<file path="config.mk">
export PLATFORM = asap7
export DESIGN_NAME = vga_timing_gen_flat
export DESIGN_NICKNAME = d
export VERILOG_FILES = /design/src/rtl/vga_timing_gen_if.sv /design/src/rtl/vga_timing_gen.sv /design/src/flat_wrapper.sv
export SDC_FILE = /design/constraint.sdc
export NUM_CORES = 1
export LEC_CHECK = 0
export CORE_ASPECT_RATIO = 0.75
export CORE_UTILIZATION = 62
export CORNER = WC
export DETAILED_ROUTE_END_ITERATION = 16
export DONT_BUFFER_PORTS = 1
export PLACE_DENSITY_LB_ADDON = 0.3
export SETUP_SLACK_MARGIN = 50.0
export SYNTH_ARGS = -nofsm -noshare
export SYNTH_HDL_FRONTEND = slang
export SYNTH_SLANG_ARGS = --single-unit
</file>
<file path="constraint.sdc">
# times in ps, capacitances in fF
create_clock -name clk -period 630 [get_ports clk]
set_input_delay 94.5 -clock clk [delete_from_list [all_inputs] [get_ports clk]]
set_output_delay 94.5 -clock clk [all_outputs]
set_load 0.5 [all_outputs]
</file>
<file path="src/rtl/vga_timing_gen_if.sv">
// vga_timing_gen_if
//   Bundle between the VGA timing generator and its consumers (renderer,
//   VGA pin drivers). The generator takes the master modport; consumers
//   take the slave modport.
//
//   enable      : run request from the consumer side; low freezes the raster
//   pix_tick    : one-clk pulse per pixel period
//   hcount      : pixel index within the line
//   vcount      : line index within the frame
//   hsync/vsync : sync outputs, already at the configured polarity
//   active      : visible-area flag, aligned with hcount/vcount
//   line_start  : one-clk pulse when hcount has just wrapped to 0
//   frame_start : one-clk pulse when (hcount,vcount) has just wrapped to (0,0)
//   frame_cnt   : completed-frame counter (only with VGA_TIMING_FRAME_CNT_EN)
interface vga_timing_gen_if #(
  parameter int CW = 10
`ifdef VGA_TIMING_FRAME_CNT_EN
  , parameter int FW = 16
`endif
);
  logic          enable;
  logic          pix_tick;
  logic [CW-1:0] hcount;
  logic [CW-1:0] vcount;
  logic          hsync;
  logic          vsync;
  logic          active;
  logic          line_start;
  logic          frame_start;
`ifdef VGA_TIMING_FRAME_CNT_EN
  logic [FW-1:0] frame_cnt;

  modport master (
    input  enable,
    output pix_tick, hcount, vcount, hsync, vsync, active,
           line_start, frame_start, frame_cnt
  );
  modport slave (
    output enable,
    input  pix_tick, hcount, vcount, hsync, vsync, active,
           line_start, frame_start, frame_cnt
  );
`else
  modport master (
    input  enable,
    output pix_tick, hcount, vcount, hsync, vsync, active,
           line_start, frame_start
  );
  modport slave (
    output enable,
    input  pix_tick, hcount, vcount, hsync, vsync, active,
           line_start, frame_start
  );
`endif
endinterface

</file>
<file path="src/rtl/vga_timing_gen.sv">
// vga_timing_gen
//   Parametrised VGA raster timing generator. An integer prescaler derives a
//   pixel tick from clk; nested horizontal/vertical counters advance on that
//   tick. Sync, active and line/frame strobes are registered from the
//   next-state counts so they change on the same edge as the counts.
//
//   Optional feature macro: VGA_TIMING_FRAME_CNT_EN adds the FW parameter and
//   the frame_cnt output (frames completed, modulo 2^FW).
//
//   Ports:
//     clk   : system clock, rising edge
//     rst_n : asynchronous active-low reset; restarts the raster at (0,0)
//     bus   : vga_timing_gen_if.master (enable in; pix_tick, hcount, vcount,
//             hsync, vsync, active, line_start, frame_start[, frame_cnt] out)
module vga_timing_gen #(
  parameter int CW       = 10,
  parameter int H_ACTIVE = 640,
  parameter int H_FP     = 16,
  parameter int H_SYNC   = 96,
  parameter int H_BP     = 48,
  parameter int V_ACTIVE = 480,
  parameter int V_FP     = 10,
  parameter int V_SYNC   = 2,
  parameter int V_BP     = 33,
  parameter bit H_POL    = 1'b0,
  parameter bit V_POL    = 1'b0,
  parameter int CLK_DIV  = 2
`ifdef VGA_TIMING_FRAME_CNT_EN
  , parameter int FW     = 16
`endif
) (
  input  logic                clk,
  input  logic                rst_n,
  vga_timing_gen_if.master    bus
);

  localparam int H_TOTAL = H_ACTIVE + H_FP + H_SYNC + H_BP;
  localparam int V_TOTAL = V_ACTIVE + V_FP + V_SYNC + V_BP;
  localparam int HS_BEG  = H_ACTIVE + H_FP;
  localparam int HS_END  = H_ACTIVE + H_FP + H_SYNC;
  localparam int VS_BEG  = V_ACTIVE + V_FP;
  localparam int VS_END  = V_ACTIVE + V_FP + V_SYNC;
  // A divide-by-1 prescaler still gets a 1-bit register that simply stays 0.
  localparam int DIV_W   = (CLK_DIV > 1) ? $clog2(CLK_DIV) : 1;

  localparam logic [DIV_W-1:0] DIV_LAST = DIV_W'(CLK_DIV - 1);
  localparam logic [CW-1:0]    H_LAST   = CW'(H_TOTAL - 1);
  localparam logic [CW-1:0]    V_LAST   = CW'(V_TOTAL - 1);

  function automatic logic hsync_level(input logic [CW-1:0] h);
    return ((int'(h) >= HS_BEG) && (int'(h) < HS_END)) ? H_POL : ~H_POL;
  endfunction

  function automatic logic vsync_level(input logic [CW-1:0] v);
    return ((int'(v) >= VS_BEG) && (int'(v) < VS_END)) ? V_POL : ~V_POL;
  endfunction

  function automatic logic in_active(input logic [CW-1:0] h,
                                     input logic [CW-1:0] v);
    return (int'(h) < H_ACTIVE) && (int'(v) < V_ACTIVE);
  endfunction

  logic [DIV_W-1:0] div;
  logic [CW-1:0]    hcount_r;
  logic [CW-1:0]    vcount_r;
  logic             hsync_r;
  logic             vsync_r;
  logic             active_r;
  logic             line_start_r;
  logic             frame_start_r;

  logic             div_last;
  logic             tick;
  logic             h_wrap;
  logic             v_wrap;
  logic [CW-1:0]    h_nxt;
  logic [CW-1:0]    v_nxt;

  // Next-state counts; sync/active are decoded from these so the registered
  // flags line up with the registered counts without a one-pixel lag.
  always_comb begin
    div_last = (div == DIV_LAST);
    tick     = bus.enable & div_last;
    h_wrap   = (hcount_r == H_LAST);
    v_wrap   = (vcount_r == V_LAST);
    h_nxt    = h_wrap ? '0 : hcount_r + CW'(1);
    v_nxt    = vcount_r;
    if (h_wrap) begin
      v_nxt  = v_wrap ? '0 : vcount_r + CW'(1);
    end
  end

  // Strobes default low every clk so they last exactly one clk after a
  // wrapping tick, and stay low while enable is low.
  always_ff @(posedge clk or negedge rst_n) begin
    if (!rst_n) begin
      div           <= '0;
      hcount_r      <= '0;
      vcount_r      <= '0;
      hsync_r       <= ~H_POL;
      vsync_r       <= ~V_POL;
      active_r      <= 1'b1;
      line_start_r  <= 1'b0;
      frame_start_r <= 1'b0;
    end else begin
      line_start_r  <= 1'b0;
      frame_start_r <= 1'b0;
      if (bus.enable) begin
        div <= div_last ? '0 : div + DIV_W'(1);
      end
      if (tick) begin
        hcount_r      <= h_nxt;
        vcount_r      <= v_nxt;
        hsync_r       <= hsync_level(h_nxt);
        vsync_r       <= vsync_level(v_nxt);
        active_r      <= in_active(h_nxt, v_nxt);
        line_start_r  <= h_wrap;
        frame_start_r <= h_wrap & v_wrap;
      end
    end
  end

`ifdef VGA_TIMING_FRAME_CNT_EN
  logic [FW-1:0] frame_cnt_r;

  always_ff @(posedge clk or negedge rst_n) begin
    if (!rst_n) begin
      frame_cnt_r <= '0;
    end else if (tick && h_wrap && v_wrap) begin
      frame_cnt_r <= frame_cnt_r + FW'(1);
    end
  end

  assign bus.frame_cnt = frame_cnt_r;
`endif

  // pix_tick is combinational so the count update lands on the edge that
  // closes the tick cycle; rst_n masks it while reset is held.
  assign bus.pix_tick    = rst_n & tick;
  assign bus.hcount      = hcount_r;
  assign bus.vcount      = vcount_r;
  assign bus.hsync       = hsync_r;
  assign bus.vsync       = vsync_r;
  assign bus.active      = active_r;
  assign bus.line_start  = line_start_r;
  assign bus.frame_start = frame_start_r;

endmodule
</file>
<file path="src/flat_wrapper.sv">
// flat-port wrapper written by rule: the top's interface ports become plain ports
module vga_timing_gen_flat 
#(
  parameter int CW       = 10,
  parameter int H_ACTIVE = 640,
  parameter int H_FP     = 16,
  parameter int H_SYNC   = 96,
  parameter int H_BP     = 48,
  parameter int V_ACTIVE = 480,
  parameter int V_FP     = 10,
  parameter int V_SYNC   = 2,
  parameter int V_BP     = 33,
  parameter bit H_POL    = 1'b0,
  parameter bit V_POL    = 1'b0,
  parameter int CLK_DIV  = 2

)
  (clk, rst_n, bus_enable, bus_pix_tick, bus_hcount, bus_vcount, bus_hsync, bus_vsync, bus_active, bus_line_start, bus_frame_start);
  vga_timing_gen_if #(.CW(CW)) bus_i ();
  input  logic clk;
  input  logic rst_n;
  input wire logic [$bits(bus_i.enable)-1:0] bus_enable;
  output wire logic [$bits(bus_i.pix_tick)-1:0] bus_pix_tick;
  output wire logic [$bits(bus_i.hcount)-1:0] bus_hcount;
  output wire logic [$bits(bus_i.vcount)-1:0] bus_vcount;
  output wire logic [$bits(bus_i.hsync)-1:0] bus_hsync;
  output wire logic [$bits(bus_i.vsync)-1:0] bus_vsync;
  output wire logic [$bits(bus_i.active)-1:0] bus_active;
  output wire logic [$bits(bus_i.line_start)-1:0] bus_line_start;
  output wire logic [$bits(bus_i.frame_start)-1:0] bus_frame_start;
  assign bus_i.enable = bus_enable;
  assign bus_pix_tick = bus_i.pix_tick;
  assign bus_hcount = bus_i.hcount;
  assign bus_vcount = bus_i.vcount;
  assign bus_hsync = bus_i.hsync;
  assign bus_vsync = bus_i.vsync;
  assign bus_active = bus_i.active;
  assign bus_line_start = bus_i.line_start;
  assign bus_frame_start = bus_i.frame_start;
  vga_timing_gen #(.CW(CW), .H_ACTIVE(H_ACTIVE), .H_FP(H_FP), .H_SYNC(H_SYNC), .H_BP(H_BP), .V_ACTIVE(V_ACTIVE), .V_FP(V_FP), .V_SYNC(V_SYNC), .V_BP(V_BP), .H_POL(H_POL), .V_POL(V_POL), .CLK_DIV(CLK_DIV)) u_core (.clk(clk), .rst_n(rst_n), .bus(bus_i));
endmodule
</file>
# Word-level counts from Yosys, hierarchy flattened
# Index checks and enable logic that the tools add are counted.
[totals]
register_bits = 26
latchBits = 0
mem_bits_rw = 0
romBits = 0
in_bits = 3
word_cells = 33
memories = 0
[classes]
n_addsub = 3
n_mul = 0
div_mod_pow = 0
order_cmp = 6
eq_ne = 2
shift = 0
n_mux = 8
n_bitwise = 3
n_reduce_logical = 3
[op_table]
columns = ["cell", "count"]
rows = [
  ["$mux 10", 3],
  ["$add 10x1->10 const B", 2],
  ["$eq 10x10->1 const B", 2],
  ["$lt 10x10->1 const B", 2],
  ["$lt 10x9->1 const B", 2],
  ["$ge 10x10->1 const B", 1],
  ["$ge 10x9->1 const B", 1],
  ["$mux 1", 5],
  ["$and 1x1->1", 3],
  ["$logic_and 1x1->1", 3],
  ["$add 1x1->1 const B", 1],
]

# Longest topological paths before layout
# Gate-level depths: netlist of run 1.
[depth]
ltp_word = 6
mapped_depth = 9
depth_no_buf = 6

# Worst setup path before layout of run 1
# Ideal clock, no wire load.
[synth_timing]
path_kind = "flip-flop to flip-flop"
from = "reg u_core.hcount_r[4], in the netlist u_core.bus.hcount[4]"
to = "reg u_core.active_r, in the netlist u_core.bus.active"
setup_time_ps = 10.9
arrival_time_ps = 590.2
setup_slack_ps = 28.9
path_stages_with_launch = 9
n_path_buf = 2
period_less_slack_ps = 601.1
cell_sequence = "DFFASRHQNx1 > OR5x1 > OR5x1 > BUFx3 > OR5x1 > XNOR2x1 > OR5x1 > AO32x1 > BUFx3"
[synth_via]
elab_chain_cells = 4
[synth_rtl]
columns = ["element", "line_no", "rtl"]
rows = [
  ["start: declaration", "vga_timing_gen.sv:64", "logic [CW-1:0] hcount_r;"],
  ["start signal: assignment", "vga_timing_gen.sv:112", "hcount_r <= h_nxt;"],
  ["$add 10x1->10 / $eq 10x10->1 (equally long branches)", "vga_timing_gen.sv:86, vga_timing_gen.sv:84", ""],
  ["$mux 10 (on tied branches)", "vga_timing_gen.sv:86, vga_timing_gen.sv:88", ""],
  ["$lt 10x10->1 / $lt 10x9->1 (equally long branches)", "vga_timing_gen.sv:60", "return (int'(h) < H_ACTIVE) && (int'(v) < V_ACTIVE);"],
  ["$logic_and 1x1->1 (*)", "vga_timing_gen.sv:60", ""],
  ["end signal: assignment", "vga_timing_gen.sv:116", "active_r <= in_active(h_nxt, v_nxt);"],
  ["end: declaration", "vga_timing_gen.sv:68", "logic active_r;"],
]
# Every way passes the cells marked *; elsewhere a longest branch is shown, timed or not.
# A chain may end at the register's enable or synchronous reset.

# Final worst setup path of run 1
[layout_timing]
from = "reg u_core.hcount_r[2], in the netlist u_core.bus.hcount[2]"
to = "reg u_core.active_r, in the netlist u_core.bus.active"
# The elaborated chain is that of the path after synthesis.

==> run metrics, run 1 <==
status complete, no violations; antenna viol nets, final 0; setup violators final 0; pwr/cell area 4120 nW/µm²; first-pass GRT wire length 638 µm; vias in the first global route 1352; Crit. End Element flip-flop; share of layout cells above drive strength 1 22.2%; critical path's top delay family simple AND/OR/NAND/NOR gates; Clock Tree Buf Depth 2; DRT M2 WL 126 µm; grt ovf 0; sink count of the clock tree 26; Cell Area, Synth 22.2 µm²; Required @ worst endpoint 703 ps; crit-path most repeated cell OR5x1; fin worst setup slack 63.9 ps; final wirelength 390 µm; post-synthesis cell count 157; crit path from u_core.bus.hcount[2]; #FFs+latches synth 26; capturing point of the worst reg2reg path u_core.bus.active; synth warn 1; port bufs 0; post-synthesis sequential area ratio 44.4%; worst-margin pin slew 178 ps; Startpoint Class flip-flop; final RePlAce weighted congestion 0.506; HP Class in -> reg; fin crit period 566 ps; CP max stage delay 115 ps; LEAKAGE 233 nW; largest net degree at the start of global routing 27; die width 8.91 µm; Max Clock Freq 1.77 GHz; CP max-delay cell DFFASRHQNx1; RSZ-0062 raised after global routing no; GRT Resource Usage Total 8.03%; Vias per Instance 6.82; Layout area overhead 10.5%; placement row count 18; register clock-pin slew on the reported worst setup and hold paths 61 ps; area of the core 33.3 µm²; TritonCTS clock tree built; pre-CTS setup slack 48.3 ps; Slew HR 44.5%; Worst Hold Depth 1; syn_area_per_cell 0.141 µm²; M3 wire len 189 µm; crit path DAT 639 ps; Avg WL per Cell 1.76 µm; DP HPWL 303 µm; IO Pins 29; Post-CTS Resized 0; drt first-iter violations 38; Buf/Inv on CP 0; Post-layout nets 190; DR vias 1508; Remaining DRCs 0; critical path class reg -> reg; n_diodes 0; drt pass-1 iters 4; Slew Viols, Final 0; Inserted Clock Buffers 3; Fin. Hold Viols 0; Endpoint, Worst Hold u_core.div; M4 wire length 56 µm; Max Cap Viol 0; Root Driver BUFx2; Reg2Reg Depth 6; CP max FO 5; Initial Util 66.5%; die area 63.9 µm²; Die Ht 7.18 µm; Cell Chain, Critical Path OR5x1 -> OR5x1 -> OR5x1 -> XNOR2x1 -> OR5x1 -> AO32x1; setup tns final 0 ps; Unique masters post-synth 26; worst skew pair latency 74 ps; H-tree depth 1; hold path startpoint bus_enable; reg-to-reg slack, setup 64 ps; r2r startpoint u_core.bus.hcount[2]; Tcrit/Tclk final 89.9%; Peak VDD IR 1490 µV; Final Skew 7.69 ps
==> per-layer routing <==
metal / vias to the layer above / part of all wire, % / GRT usage, %
M1: 552 / - / -
M2: 782 / 32 / 18.0
M3: 151 / 48 / 16.2
M4: 23 / 14 / 2.80
M5: 0 / 4.6 / 2.51
M6: 0 / 0 / 0
M7: - / 0 / 0
==> worst max-delay path by stage <==
stage	depth (start not counted)	slack (ps)	to
detailed placement	6	48	u_core.bus.active
finish	6	64	u_core.bus.active
floorplan	8	34	u_core.bus.active
CTS	6	58	u_core.bus.active
global placement	6	63	u_core.bus.active
global route	6	52	u_core.bus.active
==> flip-flops by register name, indices dropped and copies added (netlist names) <==
signal / count
u_core.bus.hsync: 1
u_core.bus.vcount: 10
u_core.bus.vsync: 1
u_core.bus.line_start: 1
u_core.bus.frame_start: 1
u_core.div: 1
u_core.bus.hcount: 10
u_core.bus.active: 1
==> timing repair <==
action | 4_1_cts | 5_1_grt
pin swaps | 1 | 1
setup endpoints to repair | 2 | 1
hold endpoints to repair | 26 | 0
hold buffers | 1 | 0
setup buffers | 1 | 2
==> cells in the mapped netlist (all sizes together) <==
library cell	number	area share, %
AND2	5	2.0
AND3	5	2.0
AND4	4	1.8
AO21	4	1.6
AO221	1	0.66
AO32	1	0.53
AOI21	2	1.1
BUF	7	2.4
DFFASRHQN	26	44
INV	30	5.9
NAND2	7	2.8
NOR2	5	2.0
NOR3	1	0.72
OA21	2	0.92
OA211	2	1.1
OA22	3	2.0
OAI21	4	2.1
OAI22	1	0.66
OR2	4	1.6
OR3	11	4.3
OR4	7	3.2
OR5	7	3.7
TIEHI	1	0.20
XNOR2	17	12
==> layout make-up <==
cell class              instances  area, µm²
tie cells                      26       1.14
well taps                      36       1.05
clock buffers                   3      0.219
flip-flops and latches         26       9.86
fillers                       177       8.82
inverters                      30       1.31
repair buffers                  7      0.510
multi-input cells              93       10.4
==> where the power goes <==
part / total [mW] / switching (mW) / internal, mW / leakage (nW)
registers: 0.0477 / 0.00569 / 0.0420 / 65.5
logic: 0.0390 / 0.0206 / 0.0182 / 165
clock network: 0.0143 / 0.0105 / 0.00388 / 2.83
==> cell families (layout without fill, tap and decap cells) <==
family          count (synthesis)  after routing  share of synthesized area [%]
buf+inv                        37             40                           8.35
other cells                     1             26                          0.197
compound gates                 20             20                           10.5
flops                          26             26                           44.4
simple gates                   56             56                           24.1
xor+xnor                       17             17                           12.4
==> worst register-to-register path: cells and delay by family, from the launching register on <==
family          cells  stage delay, ps
simple gates        4             359
xor+xnor            1              45
flops               1             115
compound gates      1              48
==> stage by stage <==
step	instances	power [mW]	util [%]	hold slack, ps	area (µm²)
after floorplan	182	0.0820	-	51.7	23.3
after global placement	214	0.0849	72.0	54.9	24.0
after detailed placement	214	0.0861	72.0	54.8	24.0
after CTS	219	0.101	73.1	22.0	24.4
after global routing	221	0.105	73.5	16.1	24.5
final	221	0.101	73.5	24.0	24.5
==> layout by cell type, fill, tap and decap left out, types with 3 or more instances in the layout <==
cell type,instances
AND4x1,4
NAND2x1,7
DFFASRHQNx1,26
INVx1,30
OA22x2,3
OR5x1,7
AND2x2,5
OR4x1,7
BUFx2,10
AND3x1,5
TIEHIx1,26
AO21x1,4
XNOR2x2,15
OR3x1,11
OAI21x1,4
NOR2x1,5
OR2x2,4
No activity file was read; power rests on OpenSTA's default activity.
==> inputs of run 2 (changes only) <==
--- a/config.mk
+++ b/config.mk
@@ -10,7 +10,9 @@
 export CORNER = WC
 export DETAILED_ROUTE_END_ITERATION = 16
 export DONT_BUFFER_PORTS = 1
+export MAX_ROUTING_LAYER = M5
 export PLACE_DENSITY_LB_ADDON = 0.3
+export RECOVER_POWER = 100
 export SETUP_SLACK_MARGIN = 50.0
 export SYNTH_ARGS = -nofsm -noshare
 export SYNTH_HDL_FRONTEND = slang
==> constraint.sdc (replaced) <==
# times in ps, capacitances in fF
create_clock -name clk -period 560 [get_ports clk]
set_input_delay 84 -clock clk [delete_from_list [all_inputs] [get_ports clk]]
set_output_delay 84 -clock clk [all_outputs]
set_load 0.5 [all_outputs]
==> run 2 against run 1 <==
Hold slack got worse by 11 ps. Core utilization is 2.4 points higher. Combinational power grew 27%. Total power is 16% higher. Sequential power up 8.0%. Die area is the same. Non-clock buffer count up 11. Count of clock-buffer cells in the layout stayed put. Cell area rose by 3.3%. Setup slack lost 27 ps. Critical endpoint unchanged.
==> run metrics, run 2 (synthesized netlist as in run 1, its figures left out) <==
status complete, no violations; fin crit period 523 ps; pwr/cell area 4630 nW/µm²; Required @ worst endpoint 632 ps; share of layout cells above drive strength 1 26.5%; Max Cap Viol 0; commonest non-fill, non-tap cells in the layout INVx1, DFFASRHQNx1, TIEHIx1, BUFx2, XNOR2x2; drt first-iter violations 50; Avg WL per Cell 1.72 µm; commonest non-fill, non-tap cell in the layout INVx1; die width 8.91 µm; final wirelength 400 µm; Buf/Inv on CP 0; CP max FO 4; fin worst setup slack 36.6 ps; pre-CTS setup slack 20.4 ps; IO Pins 29; DR vias 1540; HP Class in -> reg; Layout area overhead 14.1%; PnR Total Power 0.117 mW; Post-layout nets 201; grt ovf 0; Final Skew 7.30 ps; Peak VDD IR 1740 µV; Crit. End Element flip-flop; Final Cell Area 25.3 µm²; Slew Viols, Final 0; area post-placement 24.6 µm²; Cell Chain, Critical Path OR5x1 -> OR5x1 -> OR5x1 -> XNOR2x1 -> OR5x1 -> AO32x1; area of the core 33.3 µm²; crit path DAT 596 ps; drt pass-1 iters 2; Max Clock Freq 1.91 GHz; n_diodes 0; Slew HR 44.9%; worst skew pair latency 73 ps; critical path class reg -> reg; Worst Hold Depth 1; Fill cells 179; Fin. Hold Viols 0; Startpoint Class flip-flop; port bufs 0; setup tns final 0 ps; setup violators final 0; Initial Util 66.5%; Inserted Clock Buffers 3; final core occ 75.9%; largest net degree at the start of global routing 27; r2r startpoint u_core.bus.hcount[3]; Vias per Instance 6.64; Reg2Reg Depth 6; final RePlAce weighted congestion 0.537; critical path's top delay family simple AND/OR/NAND/NOR gates; register clock-pin slew on the reported worst setup and hold paths 61 ps; Crit. path cell count 6; hold path startpoint bus_enable; placement row count 18; Remaining DRCs 0; Clock Tree Buf Depth 2; die area 63.9 µm²; LEAKAGE 250 nW; RSZ-0062 raised after global routing yes; Root Driver BUFx2; sink count of the clock tree 26; Post-CTS Resized 0; H-tree depth 1; crit path from u_core.bus.hcount[3]; CP max-delay cell DFFASRHQNx1; Die Ht 7.18 µm; antenna viol nets, final 0; vias in the first global route 1367; TritonCTS clock tree built; first-pass GRT wire length 660 µm; Tcrit/Tclk final 93.5%; GRT Resource Usage Total 10.7%; worst-margin pin slew 176 ps; CP max stage delay 104 ps; crit-path most repeated cell OR5x1; DP HPWL 308 µm
[run 2: changes by cell type in the layout (fill, tap and decap cells not counted)]
cell   change
BUFx2     +11
[run 2: worst paths after layout]
path                                         to  slack [ps]
max                           u_core.bus.active          37
min                                  u_core.div          13
max reg2reg                   u_core.bus.active          37
min reg2reg                u_core.bus.vcount[2]          96
max in group asynchronous     u_core.bus.active         441
min in group asynchronous  u_core.bus.vcount[3]          29
[run 2: what timing repair did]
action                                 CTS  global route
hold buffers                             1             0
pin swaps                                3             1
setup buffers                            3             3
endpoints found under the hold margin   26             0
setup endpoints to repair                4             4
[run 2: cell type report]
type                       instances  area [µm²]  area share, %
tap                               36        1.05           4.15
timing repair buffer              18        1.31           5.18
sequential                        26        9.86           38.9
clock buffer                       3       0.219          0.864
inverter                          30        1.31           5.18
multi-input combinational         93        10.4           41.2
tie                               26        1.14           4.49
[run 2: metal layers]
layer  routed length, µm  vias up  global-route usage, %
M7                     0        -                      -
M1                     -      571                      -
M6                     0        0                      -
M4                    47       20                   2.60
M5                    22        0                   2.16
M3                   190      117                   16.5
M2                   139      832                   18.8
[run 2: metrics by stage]
| step | cells | hold slack (ps) |
|---|---|---|
| floorplan | 182 | 41.2 |
| global placement | 222 | 44.4 |
| detailed placement | 222 | 44.6 |
| CTS | 229 | 12.1 |
| global route | 232 | 6.62 |
| finish | 232 | 13.4 |
[run 2: worst register-to-register path: cells and delay by family, from the launching register on]
family	cells	stage delay, ps
DFF	1	104
and+or+nand+nor	4	331
AOI/OAI and AO/OA	1	49
xor gates and xnor gates	1	39
[run 2: power breakdown]
part	switching, mW	total [mW]	internal [mW]	leakage, nW
Sequential	0.00422	0.0515	0.0472	65.5
Clock	0.0116	0.0160	0.00436	2.83
Combinational	0.0261	0.0497	0.0234	181
Total	0.0420	0.117	0.0750	250
==> inputs of run 3 (changes only) <==
--- a/config.mk
+++ b/config.mk
@@ -11,8 +11,8 @@
 export DETAILED_ROUTE_END_ITERATION = 16
 export DONT_BUFFER_PORTS = 1
 export MAX_ROUTING_LAYER = M5
-export PLACE_DENSITY_LB_ADDON = 0.3
-export RECOVER_POWER = 100
+export PLACE_DENSITY = 0.88
+export RECOVER_POWER = 25
 export SETUP_SLACK_MARGIN = 50.0
 export SYNTH_ARGS = -nofsm -noshare
 export SYNTH_HDL_FRONTEND = slang
==> run 3 against run 2 <==
Sequential share of layout area rose by 0.068 points. Critical endpoint unchanged. Fmax is 1.2% lower. First-iteration DRC count shrank 42%. Hold slack got worse by 3.3 ps. Wire length rose by 4.8%. Count of clock-buffer cells in the layout increased by 1. Die area did not move. Sequential cell count did not move. Total power rose by 5.3%. Register-to-register slack worse by 7 ps. Clock power up 34%.
==> run metrics, run 3 (synthesized netlist as in run 1, its figures left out) <==
drt first-iter violations 29; RSZ-0062 raised after global routing yes; Peak VDD IR 1720 µV; pwr/cell area 4890 nW/µm²; sink count of the clock tree 26; Tcrit/Tclk final 94.6%; port bufs 0; setup violators final 0; critical path class reg -> reg; first-pass GRT wire length 704 µm; HP Class in -> reg; Post-layout nets 198; share of layout cells above drive strength 1 25.8%; worst skew pair latency 75 ps; grt ovf 0; register clock-pin slew on the reported worst setup and hold paths 66 ps; Initial Util 66.5%; die width 8.91 µm; Die Ht 7.18 µm; Slew Viols, Final 0; Root Driver BUFx2; Avg WL per Cell 1.82 µm; drt pass-1 iters 2; GRT Resource Usage Total 11.3%; Vias per Instance 6.91; area post-placement 24.5 µm²; Fill cells 160; Final Skew 7.41 ps; status complete, no violations; Reg area 9.86 µm²; Final Cell Area 25.3 µm²; largest net degree at the start of global routing 27; antenna viol nets, final 0; n_diodes 0; multi-input logic area 10.4 µm²; Slew HR 44.9%; CP max FO 5; commonest non-fill, non-tap cells in the layout INVx1, DFFASRHQNx1, TIEHIx1, BUFx2, XNOR2x2; Crit. End Element flip-flop; vias in the first global route 1498; Max Cap Viol 0; TritonCTS clock tree built; Startpoint Class flip-flop; Clock Tree Buf Depth 2; crit path DAT 604 ps; die area 63.9 µm²; final RePlAce weighted congestion 0.539; LEAKAGE 248 nW; area of the core 33.3 µm²; Required @ worst endpoint 634 ps; H-tree depth 1; final wirelength 419 µm; Post-CTS Resized 0; Inserted Clock Buffers 3; Max Clock Freq 1.89 GHz; commonest non-fill, non-tap cell in the layout INVx1; Fin. Hold Viols 0; final core occ 75.8%; Remaining DRCs 0; placement row count 18; IO Pins 29; Layout area overhead 13.9%; DP HPWL 321 µm; DR vias 1589; worst-margin pin slew 176 ps; fin crit period 530 ps
run 3: worst paths after layout:
path,start,to,slack [ps],cells past startpoint
worst max register to register,u_core.bus.hcount[3],u_core.bus.active,30,6
max in group asynchronous,rst_n,u_core.bus.active,444,1
worst max-delay path,u_core.bus.hcount[3],u_core.bus.active,30,6
min in group asynchronous,rst_n,u_core.div,27,1
worst min register to register,u_core.bus.vcount[2],u_core.bus.vcount[2],93,1
worst min-delay path,bus_enable,u_core.div,10,1
run 3: metal layers:
layer	GRT usage, %	routed length [µm]
M2	18.3	135
M7	-	0
M3	18.7	208
M6	-	0
M5	2.44	21
M4	2.60	53
run 3: cell type report:
class / count / area share [%]
clock buffer: 4 / 1.56
multi-input combinational: 93 / 41.3
tie: 26 / 4.50
tap: 36 / 4.15
inverter: 30 / 5.19
timing repair buffer: 15 / 4.33
sequential: 26 / 39.0
run 3: report_power, final:
part           total (mW)  switching, mW  internal, mW
combinational      0.0504         0.0270        0.0231
sequential         0.0516        0.00433        0.0472
clock              0.0215         0.0125       0.00905
total               0.123         0.0438        0.0794
run 3: repair_timing:
action                                 CTS  global route
setup endpoints to repair                4             4
endpoints found under the hold margin   26             0
setup buffers                            4             0
pin swaps                                4             1
hold buffers                             1             0
run 3: worst max-delay path: stages, from the launching register on:
cell and delay (ps):
DFFASRHQNx1 106, OR5x1 81, OR5x1 89, OR5x1 87
XNOR2x1 39, OR5x1 78, AO32x1 49
run 3: stage by stage:
| stage | setup TNS, ps | hold WS [ps] | setup slack, ps | std cells | total power [mW] |
|---|---|---|---|---|---|
| 2_1_floorplan | -41.3 | 41.2 | -36.0 | 182 | 0.0923 |
| 3_3_place_gp | 0 | 44.1 | 31.9 | 221 | 0.0989 |
| 3_5_place_dp | 0 | 44.4 | 20.2 | 221 | 0.101 |
| 4_1_cts | 0 | 10.9 | 34.5 | 230 | 0.123 |
| 5_1_grt | 0 | 5.04 | 19.7 | 230 | 0.127 |
| 6_report | 0 | 10.1 | 30.0 | 230 | 0.123 |
